## src/rtl/ibuf_pkg.sv

```systemverilog
// Shared types for the per-warp instruction buffer: ID widths, replay FSM states and the FIFO entry.
package ibuf_pkg;

  localparam int unsigned REG_ID_W   = 5;
  localparam int unsigned SCBID_W    = 2;
  localparam int unsigned IB_INSTR_W = 32;

  typedef enum logic [1:0] {
    IDLE     = 2'd0,
    WAIT_MEM = 2'd1,
    REPLAY   = 2'd2
  } rpl_state_e;

  typedef struct packed {
    logic [IB_INSTR_W-1:0] instr;
    logic [REG_ID_W-1:0]   src1;
    logic [REG_ID_W-1:0]   src2;
    logic [REG_ID_W-1:0]   dst;
    logic                  src1_valid;
    logic                  src2_valid;
    logic                  dst_valid;
    logic                  replayable;
    logic                  sw_lwbar;
  } ib_entry_t;

endpackage

```

## src/rtl/ibuf_fifo.sv

```systemverilog
// DEPTH x ib_entry_t synchronous FIFO; head is zeroed when empty.
// IBUF_FLUSH_EN adds a synchronous clear that also suppresses that cycle's push.
module ibuf_fifo
  import ibuf_pkg::*;
#(
  parameter int unsigned DEPTH     = 4,
  parameter int unsigned LOG_DEPTH = $clog2(DEPTH)
) (
  input  logic      clk,
  input  logic      rst,
  input  logic      push_i,
  input  logic      pop_i,
`ifdef IBUF_FLUSH_EN
  input  logic      clear_i,
`endif
  input  ib_entry_t din_i,
  output ib_entry_t head_o,
  output logic      full_o,
  output logic      empty_o
);

  ib_entry_t            mem_q [DEPTH];
  logic [LOG_DEPTH-1:0] wr_q, wr_d, rd_q, rd_d;
  logic [LOG_DEPTH:0]   cnt_q, cnt_d;
  logic                 push_ok, pop_ok;

  assign full_o  = (cnt_q == (LOG_DEPTH+1)'(DEPTH));
  assign empty_o = (cnt_q == '0);
  assign pop_ok  = pop_i & ~empty_o;
  // A full FIFO still accepts a push when the head leaves in the same cycle.
`ifdef IBUF_FLUSH_EN
  assign push_ok = push_i & (~full_o | pop_i) & ~clear_i;
`else
  assign push_ok = push_i & (~full_o | pop_i);
`endif

  always_comb begin
    wr_d  = wr_q;
    rd_d  = rd_q;
    cnt_d = cnt_q + (LOG_DEPTH+1)'(push_ok) - (LOG_DEPTH+1)'(pop_ok);
    if (push_ok) wr_d = wr_q + LOG_DEPTH'(1);
    if (pop_ok)  rd_d = rd_q + LOG_DEPTH'(1);
`ifdef IBUF_FLUSH_EN
    if (clear_i) begin
      wr_d  = '0;
      rd_d  = '0;
      cnt_d = '0;
    end
`endif
  end

  always_ff @(posedge clk or negedge rst) begin
    if (!rst) begin
      wr_q  <= '0;
      rd_q  <= '0;
      cnt_q <= '0;
    end else begin
      wr_q  <= wr_d;
      rd_q  <= rd_d;
      cnt_q <= cnt_d;
    end
  end

  always_ff @(posedge clk) begin
    if (push_ok) mem_q[wr_q] <= din_i;
  end

  assign head_o = empty_o ? '0 : mem_q[rd_q];

endmodule

```

## src/rtl/ibuffer_warp.sv

```systemverilog
// Per-warp instruction buffer: FIFO ahead of the scoreboard, issue register and LW/SW replay slot.
// IBUF_FLUSH_EN adds a flush input that empties the FIFO.
module ibuffer_warp
  import ibuf_pkg::*;
#(
  parameter int unsigned DEPTH     = 4,
  parameter int unsigned INSTR_W   = 32,
  parameter int unsigned LOG_DEPTH = $clog2(DEPTH)
) (
  input  logic                clk,
  input  logic                rst,
  input  logic                dec_valid,
  input  logic [INSTR_W-1:0]  dec_instr,
  input  logic [REG_ID_W-1:0] dec_src1,
  input  logic [REG_ID_W-1:0] dec_src2,
  input  logic [REG_ID_W-1:0] dec_dst,
  input  logic                dec_src1_valid,
  input  logic                dec_src2_valid,
  input  logic                dec_dst_valid,
  input  logic                dec_replayable,
  input  logic                dec_SW_LWbar,
`ifdef IBUF_FLUSH_EN
  input  logic                flush,
`endif
  output logic                full_IB_Dec,
  output logic [REG_ID_W-1:0] src1,
  output logic [REG_ID_W-1:0] src2,
  output logic [REG_ID_W-1:0] dst,
  output logic                src1_valid,
  output logic                src2_valid,
  output logic                dst_valid,
  output logic                replayable,
  input  logic                full_Scb_IB,
  input  logic                dependent_Scb_IB,
  input  logic [SCBID_W-1:0]  ScbID_Scb_IB,
  output logic                RP_req_IB,
  output logic                Rpl_req_IB,
  input  logic                RP_grt,
  input  logic                Rpl_grt,
  output logic                RP_grt_IB_Scb,
  output logic                issue_valid_IB_OC,
  output logic [INSTR_W-1:0]  issue_instr_IB_OC,
  output logic [SCBID_W-1:0]  issue_ScbID_IB_OC,
  input  logic                mem_replay,
  input  logic                mem_done,
  output logic                replay_complete,
  output logic [SCBID_W-1:0]  replay_complete_ScbID,
  output logic                replay_SW_LWbar
);

  ib_entry_t           din, head;
  logic                empty;
  rpl_state_e          state_q, state_d;
  logic [INSTR_W-1:0]  slot_instr_q, slot_instr_d;
  logic [SCBID_W-1:0]  slot_scbid_q, slot_scbid_d;
  logic                slot_sw_q, slot_sw_d;
  logic                issue_valid_q, issue_valid_d;
  logic [INSTR_W-1:0]  issue_instr_q, issue_instr_d;
  logic [SCBID_W-1:0]  issue_scbid_q, issue_scbid_d;

  always_comb begin
    din            = '0;
    din.instr      = IB_INSTR_W'(dec_instr);
    din.src1       = dec_src1;
    din.src2       = dec_src2;
    din.dst        = dec_dst;
    din.src1_valid = dec_src1_valid;
    din.src2_valid = dec_src2_valid;
    din.dst_valid  = dec_dst_valid;
    din.replayable = dec_replayable;
    din.sw_lwbar   = dec_SW_LWbar;
  end

  ibuf_fifo #(
    .DEPTH     (DEPTH),
    .LOG_DEPTH (LOG_DEPTH)
  ) u_fifo (
    .clk     (clk),
    .rst     (rst),
    .push_i  (dec_valid),
    .pop_i   (RP_grt),
`ifdef IBUF_FLUSH_EN
    .clear_i (flush),
`endif
    .din_i   (din),
    .head_o  (head),
    .full_o  (full_IB_Dec),
    .empty_o (empty)
  );

  assign src1       = head.src1;
  assign src2       = head.src2;
  assign dst        = head.dst;
  assign src1_valid = head.src1_valid;
  assign src2_valid = head.src2_valid;
  assign dst_valid  = head.dst_valid;
  assign replayable = head.replayable;

  // A second LW/SW cannot issue while the single replay slot is occupied.
`ifdef IBUF_FLUSH_EN
  assign RP_req_IB = ~empty & ~full_Scb_IB & ~dependent_Scb_IB &
                     ~(head.replayable & (state_q != IDLE)) & ~flush;
`else
  assign RP_req_IB = ~empty & ~full_Scb_IB & ~dependent_Scb_IB &
                     ~(head.replayable & (state_q != IDLE));
`endif

  assign Rpl_req_IB            = (state_q == REPLAY);
  assign RP_grt_IB_Scb         = RP_grt;
  assign replay_complete       = (state_q == WAIT_MEM) & mem_done;
  assign replay_complete_ScbID = replay_complete ? slot_scbid_q : '0;
  assign replay_SW_LWbar       = replay_complete & slot_sw_q;

  assign issue_valid_IB_OC = issue_valid_q;
  assign issue_instr_IB_OC = issue_instr_q;
  assign issue_ScbID_IB_OC = issue_scbid_q;

  always_comb begin
    state_d       = state_q;
    slot_instr_d  = slot_instr_q;
    slot_scbid_d  = slot_scbid_q;
    slot_sw_d     = slot_sw_q;
    issue_valid_d = 1'b0;
    issue_instr_d = '0;
    issue_scbid_d = '0;

    if (RP_grt) begin
      issue_valid_d = 1'b1;
      issue_instr_d = INSTR_W'(head.instr);
      issue_scbid_d = ScbID_Scb_IB;
    end else if (Rpl_grt && state_q == REPLAY) begin
      issue_valid_d = 1'b1;
      issue_instr_d = slot_instr_q;
      issue_scbid_d = slot_scbid_q;
    end

    case (state_q)
      IDLE: begin
        if (RP_grt && head.replayable) begin
          state_d      = WAIT_MEM;
          slot_instr_d = INSTR_W'(head.instr);
          slot_scbid_d = ScbID_Scb_IB;
          slot_sw_d    = head.sw_lwbar;
        end
      end
      WAIT_MEM: begin
        if (mem_done)        state_d = IDLE;
        else if (mem_replay) state_d = REPLAY;
      end
      REPLAY: begin
        if (Rpl_grt) state_d = WAIT_MEM;
      end
      default: state_d = IDLE;
    endcase
  end

  always_ff @(posedge clk or negedge rst) begin
    if (!rst) begin
      state_q       <= IDLE;
      slot_instr_q  <= '0;
      slot_scbid_q  <= '0;
      slot_sw_q     <= 1'b0;
      issue_valid_q <= 1'b0;
      issue_instr_q <= '0;
      issue_scbid_q <= '0;
    end else begin
      state_q       <= state_d;
      slot_instr_q  <= slot_instr_d;
      slot_scbid_q  <= slot_scbid_d;
      slot_sw_q     <= slot_sw_d;
      issue_valid_q <= issue_valid_d;
      issue_instr_q <= issue_instr_d;
      issue_scbid_q <= issue_scbid_d;
    end
  end

endmodule
```

## config.mk

```make
export PLATFORM = ihp-sg13g2
export DESIGN_NAME = ibuffer_warp
export DESIGN_NICKNAME = d
export VERILOG_FILES = /design/src/rtl/ibuf_pkg.sv /design/src/rtl/ibuf_fifo.sv /design/src/rtl/ibuffer_warp.sv
export SDC_FILE = /design/constraint.sdc
export NUM_CORES = 1
export LEC_CHECK = 0
export BUFFER_PORTS_ARGS = -buffer_cell sg13g2_buf_2
export CAP_MARGIN = 20
export CORE_MARGIN = 20
export CORE_UTILIZATION = 45
export CTS_CLUSTER_SIZE = 5
export DETAILED_ROUTE_END_ITERATION = 6
export PLACE_DENSITY = 0.7
export SLEW_MARGIN = 0
export SYNTH_ARGS = -nofsm -noshare
export SYNTH_HDL_FRONTEND = slang
export SYNTH_SLANG_ARGS = --single-unit
```

## constraint.sdc

```tcl
create_clock -name clk -period 2.55 [get_ports clk]
set_input_delay 0 -clock clk [delete_from_list [all_inputs] [get_ports clk]]
set_output_delay 0 -clock clk [all_outputs]
set_load 0.01 [all_outputs]
```

==> results of run 1 <==
-- registers in the layout (all words and copies together), names as in the netlist --
register and cells:
slot_instr_q 32, u_fifo.rd_q 2, slot_sw_q 1, state_q 2, slot_scbid_q 2, issue_instr_IB_OC 32
u_fifo.wr_q 2, issue_ScbID_IB_OC 2, issue_valid_IB_OC 1, u_fifo.mem_q 208, u_fifo.cnt_q 3
-- synthesized netlist by cell type (all sizes together) --
cell type  number
and4            1
mux4           52
nor2b          26
nand3           3
nor3            5
xnor2           3
xor2            2
nand2          38
a22oi           1
a21oi           4
o21ai          36
dfrbpq        287
a21o            1
inv            37
or2             1
nand2b          5
nor2            6
and2            4
tiehi           1
mux2          243
buf            72
nand3b          2
nor4            5
-- layer usage --
layer,track usage,vias to the layer above,wire length (um)
Metal2,0.187,3333,21900
Metal5,0,-,0
Metal1,-,4008,-
Metal3,0.115,65,16800
Metal4,0.000675,0,423
-- cells by family (layout without fill, tap and decap cells) --
| kind of cell | after synthesis | in the layout | share of synthesized area |
|---|---|---|---|
| mux | 295 | 295 | 0.278 |
| buf+inv | 109 | 390 | 0.0553 |
| xor+xnor | 5 | 5 | 0.00315 |
| other cells | 1 | 208 | 0.000315 |
| simple gates | 96 | 96 | 0.0358 |
| flops | 287 | 287 | 0.611 |
| compound gates | 42 | 42 | 0.0168 |
-- worst min path at each step --
stage | slack [ns] | cells after the start | to
3_3_place_gp | 0.17 | 3 | RP_req_IB
6_report | 0.18 | 3 | RP_req_IB
5_1_grt | 0.15 | 4 | issue_ScbID_IB_OC[0]
3_5_place_dp | 0.17 | 3 | RP_req_IB
4_1_cts | 0.14 | 4 | issue_ScbID_IB_OC[0]
2_1_floorplan | 0.04 | 1 | RP_req_IB
-- power by group through the flow --
stage               Clock, mW  Sequential [mW]  Combinational [mW]
floorplan                   0             9.74                3.98
global placement            0             9.96                4.76
detailed placement          0             10.0                4.85
CTS                      6.33             9.96                4.97
global route             6.52             10.1                5.32
finish                   6.28             9.94                4.89
-- worst register-to-register path: stages (launching register included) --
cell and delay [ns]:
dfrbpq_1 0.36, mux4_1 0.26, nor2b_2 0.12, nand3_1 0.44, buf_2 0.21, buf_4 0.12, mux2_1 0.14
-- metrics by stage --
step	area [um2]	power (mW)	setup WS, ns	cells
2_1_floorplan	24500	13.7	1.37	1042
3_3_place_gp	25200	14.7	0.782	1179
3_5_place_dp	25200	14.9	0.758	1179
4_1_cts	29900	21.3	0.396	1323
5_1_grt	29900	22.0	0.297	1323
6_report	29900	21.1	0.513	1323
-- cell type report --
cell class / count / area [um2] / share of cell area
sequential: 287 / 14100 / 0.470
multi-input combinational: 438 / 7670 / 0.257
clock buffer: 82 / 3680 / 0.123
timing repair buffer: 271 / 2770 / 0.0927
tie: 208 / 1510 / 0.0505
inverter: 37 / 201 / 0.00674
-- what timing repair did --
action / CTS / global route
endpoints found under the setup margin: 0 / 0
hold buffers: 62 / 0
hold endpoints to repair: 228 / 0
==> results.json, run 1 <==
{
  "syn_inst": 835,
  "startpoint_type": "register",
  "ir_worst_vdd_mv": 9.78,
  "clk_pin_slew_worst_paths_ns": 0.02,
  "gp_congestion": 0.491,
  "via_count": 7406,
  "wl_mm": 39.1,
  "cts_buffers": 75,
  "hold_path_class": "in -> out",
  "crit_family": "buffers and inverters",
  "crit_top_cell": "buf_1",
  "seqPwrFrac": 0.471,
  "holdWs_ns": 0.176,
  "grt_overflow": 0,
  "layout.nets": 1381,
  "grt_first_pass_wirelength_mm": 60.1,
  "cts_setup_buffers": 0,
  "hpwl_mm": 28.7,
  "yosys.cell_types.count": 29,
  "hold_start": "dependent_Scb_IB",
  "cts_resized": 0,
  "fillers": 2363,
  "yosys.area.top_type": "dfrbpq_1",
  "rsz0062_at_grt": "no",
  "ios": 125,
  "syn_avg_cell_area_um2": 27.6,
  "taps": 0,
  "critPathBufInv": 3,
  "drt_iter0_drc": 212,
  "layout_common_cells": "dfrbpq_1, mux2_1, tiehi, buf_2, buf_16",
  "switching_share": 0.204,
  "synthTopCellsByArea": "dfrbpq_1, mux2_1, mux4_1, buf_8, o21ai_1",
  "cts_tree": "built",
  "numPortBuffers": 124,
  "timing.rr.end": "slot_instr_q[22]",
  "cts_max_level": 4,
  "setup_tns_ns": 0,
  "path_cells": "buf_1, buf_1, mux4_1, nor2b_1, buf_2",
  "endpoint": "src2[4]",
  "grt_max_degree": 17,
  "antenna_found_initial": 0,
  "worstPathMaxFanout": 8,
  "synth_seq_area_share": 0.611,
  "syn_to_final_growth_pct": 29.9,
  "min_period_over_period": 0.799,
  "vias_per_cell": 5.60,
  "required_ns": 2.55,
  "setup_viol": 0,
  "synth_area_mm2": 0.0230,
  "maxSlewHeadroom": 0.789,
  "drv_fanout": 1,
  "ant_nets": 0,
  "fin_crit_ns": 2.04,
  "r2r_cells": 6,
  "dr.pass1.iters": 4,
  "die_area_mm2": 0.0708,
  "slowest_stage": "buf_1",
  "leakagePower_nw": 1550,
  "synth_warnings": 1,
  "die_w_um": 266,
  "crit_type": "reg -> out",
  "row_count": 59,
  "finalClockSkew_ns": 0.0122,
  "p_int_mw": 16.8,
  "power_frac_comb": 0.232,
  "status": "complete, but fails checks",
  "r2r-start": "u_fifo.rd_q[0]",
  "final_common_cell": "dfrbpq_1",
  "crit_cells": 5,
  "drv_slew": 0,
  "grt_pass1_vias": 8318,
  "hold_violations": 0,
  "maxCapViolCount": 0,
  "fin_util": 0.594,
  "arrival_ns": 2.04,
  "power_density_mw_per_mm2": 706,
  "rrSetupSlack_ns": 0.78,
  "pwr-share-clk": 0.298,
  "switchingPower_mw": 4.30,
  "synth_top_cell_area_share": 0.611,
  "route.detailed.drc": 0,
  "n_antenna_cell": 0,
  "fmax_ghz": 0.491,
  "ys_seq_elements": 287,
  "max_stage_delay_ns": 0.42,
  "violations": "max-fanout violations",
  "crit_start": "u_fifo.rd_q[0]",
  "tightest_slew_ns": 0.528,
  "drive_gt1_frac": 0.162,
  "clock-sinks": 287,
  "wl_per_cell_um": 29.6,
  "die_y_um": 266,
  "clk_latency_ns": 0.39,
  "clockRootBuffer": "buf_8",
  "core_area_mm2": 0.0503,
  "grtUsageTotal": 0.0739,
  "clk_path_buf_depth": 3,
  "worstSetupEndpointType": "output pin",
  "initial_core_util": 0.457
}
Note: power is estimated with default switching activity, not from simulation.
==> run 2: changes to the inputs <==
Clock period 2.55 ns to 2.1 ns, I/O delays scaled along.
==> results.json, run 2 (synthesis gave the netlist of run 1 again) <==
{
  "status": "complete, but fails checks",
  "violations": "max-fanout violations",
  "hpwl_mm": 27.9,
  "cts_buffers": 75,
  "drt_iter0_drc": 182,
  "maxSlewHeadroom": 0.764,
  "worstSetupEndpointType": "output pin",
  "crit_type": "reg -> out",
  "cts_resized": 0,
  "clk_latency_ns": 0.38,
  "fin_ws_ns": 0.241,
  "layout.nets": 1385,
  "vias_per_cell": 5.51,
  "worstPathMaxFanout": 8,
  "gp_congestion": 0.492,
  "grt_first_pass_wirelength_mm": 58.7,
  "layout_common_cells": "dfrbpq_1, mux2_1, tiehi, buf_2, buf_1",
  "drive_gt1_frac": 0.157,
  "hold_path_class": "in -> reg",
  "power_density_mw_per_mm2": 855,
  "clk_pin_slew_worst_paths_ns": 0.02,
  "maxCapViolCount": 0,
  "wl_per_cell_um": 28.8,
  "finalClockSkew_ns": 0.00606,
  "clk_path_buf_depth": 3,
  "clock-sinks": 287,
  "grt_max_degree": 17,
  "grt_overflow": 0,
  "ant_nets": 0,
  "fin_crit_ns": 1.86,
  "die_area_mm2": 0.0708,
  "die_y_um": 266,
  "wl_mm": 38.3,
  "via_count": 7315,
  "startpoint_type": "register",
  "largest_reg_flops": 208,
  "rsz0062_at_grt": "no",
  "hold_violations": 0,
  "syn_to_final_growth_pct": 30.0,
  "n_antenna_cell": 0,
  "drv_fanout": 1,
  "required_ns": 2.10,
  "initial_core_util": 0.457,
  "clockRootBuffer": "buf_8",
  "arrival_ns": 1.86,
  "die_w_um": 266,
  "cts_tree": "built",
  "min_period_over_period": 0.885,
  "fin_util": 0.595,
  "rrSetupSlack_ns": 0.34,
  "core_area_mm2": 0.0503,
  "slowest_stage": "buf_1",
  "numPortBuffers": 124,
  "grt_pass1_vias": 8296,
  "setup_viol": 0,
  "crit_top_cell": "buf_1",
  "path_cells": "buf_1, buf_1, mux4_1, nor2b_1, buf_2",
  "tightest_slew_ns": 0.591,
  "cts_max_level": 4,
  "final_common_cell": "dfrbpq_1",
  "antenna_found_initial": 0,
  "place_ws_ns": 0.339,
  "taps": 0,
  "row_count": 59,
  "grtUsageTotal": 0.0719,
  "ios": 125,
  "fmax_ghz": 0.538,
  "p_total_mw": 25.6,
  "leakagePower_nw": 1550,
  "regMostFlops": "u_fifo.mem_q",
  "drv_slew": 0,
  "ir_worst_vdd_mv": 13.6,
  "max_stage_delay_ns": 0.35,
  "setup_tns_ns": 0,
  "route.detailed.drc": 0,
  "dr.pass1.iters": 4
}
-- run 2: metrics by stage --
step | cell area, um2 | instances | hold WS, ns
floorplan | 24500 | 1042 | 0.0420
global placement | 25200 | 1181 | 0.167
detailed placement | 25200 | 1181 | 0.170
CTS | 29900 | 1327 | 0.151
global route | 29900 | 1327 | 0.154
finish | 29900 | 1327 | 0.185
-- run 2: final timing paths --
| kind | endpoint | startpoint | cells past startpoint |
|---|---|---|---|
| min | slot_scbid_q[0] | ScbID_Scb_IB[0] | 3 |
| min reg2reg | issue_instr_IB_OC[26] | slot_instr_q[26] | 2 |
| max in group asynchronous | slot_instr_q[10] | rst | 5 |
| max | src2[3] | u_fifo.rd_q[0] | 5 |
| min in group asynchronous | issue_instr_IB_OC[20] | rst | 3 |
| max reg2reg | slot_instr_q[6] | u_fifo.rd_q[0] | 5 |
-- run 2: area by class of cell --
class	count	area, um2
fill	2349	20400
sequential	287	14100
multi-input combinational	438	7670
clock buffer	82	3680
timing repair buffer	275	2800
tie	208	1510
inverter	37	201
-- run 2: per-layer routing --
metal / global-route usage / share of wire / routed length (um)
Metal2: 0.177 / 0.56 / 21400
Metal3: 0.115 / 0.43 / 16600
Metal4: 0.00141 / 0.0073 / 280
Metal5: 0 / 0 / 0
-- run 2: what timing repair did --
action | in CTS | in global routing
endpoints found under the hold margin | 235 | 0
hold buffers | 64 | 0
setup buffers | 0 | 0
-- run 2: power by group --
part           switching (mW)  internal [mW]  total, mW
logic                    2.22           3.64       5.87
clock network            2.07           5.58       7.65
registers               0.890           11.2       12.1
-- run 2: worst max-delay path, delay by kind of cell (launching register included) --
family	cells	cell delay (ns)
multiplexers	1	0.24
buffers and inverters	3	0.76
AND/OR/NAND/NOR	1	0.15
flip-flops	1	0.31
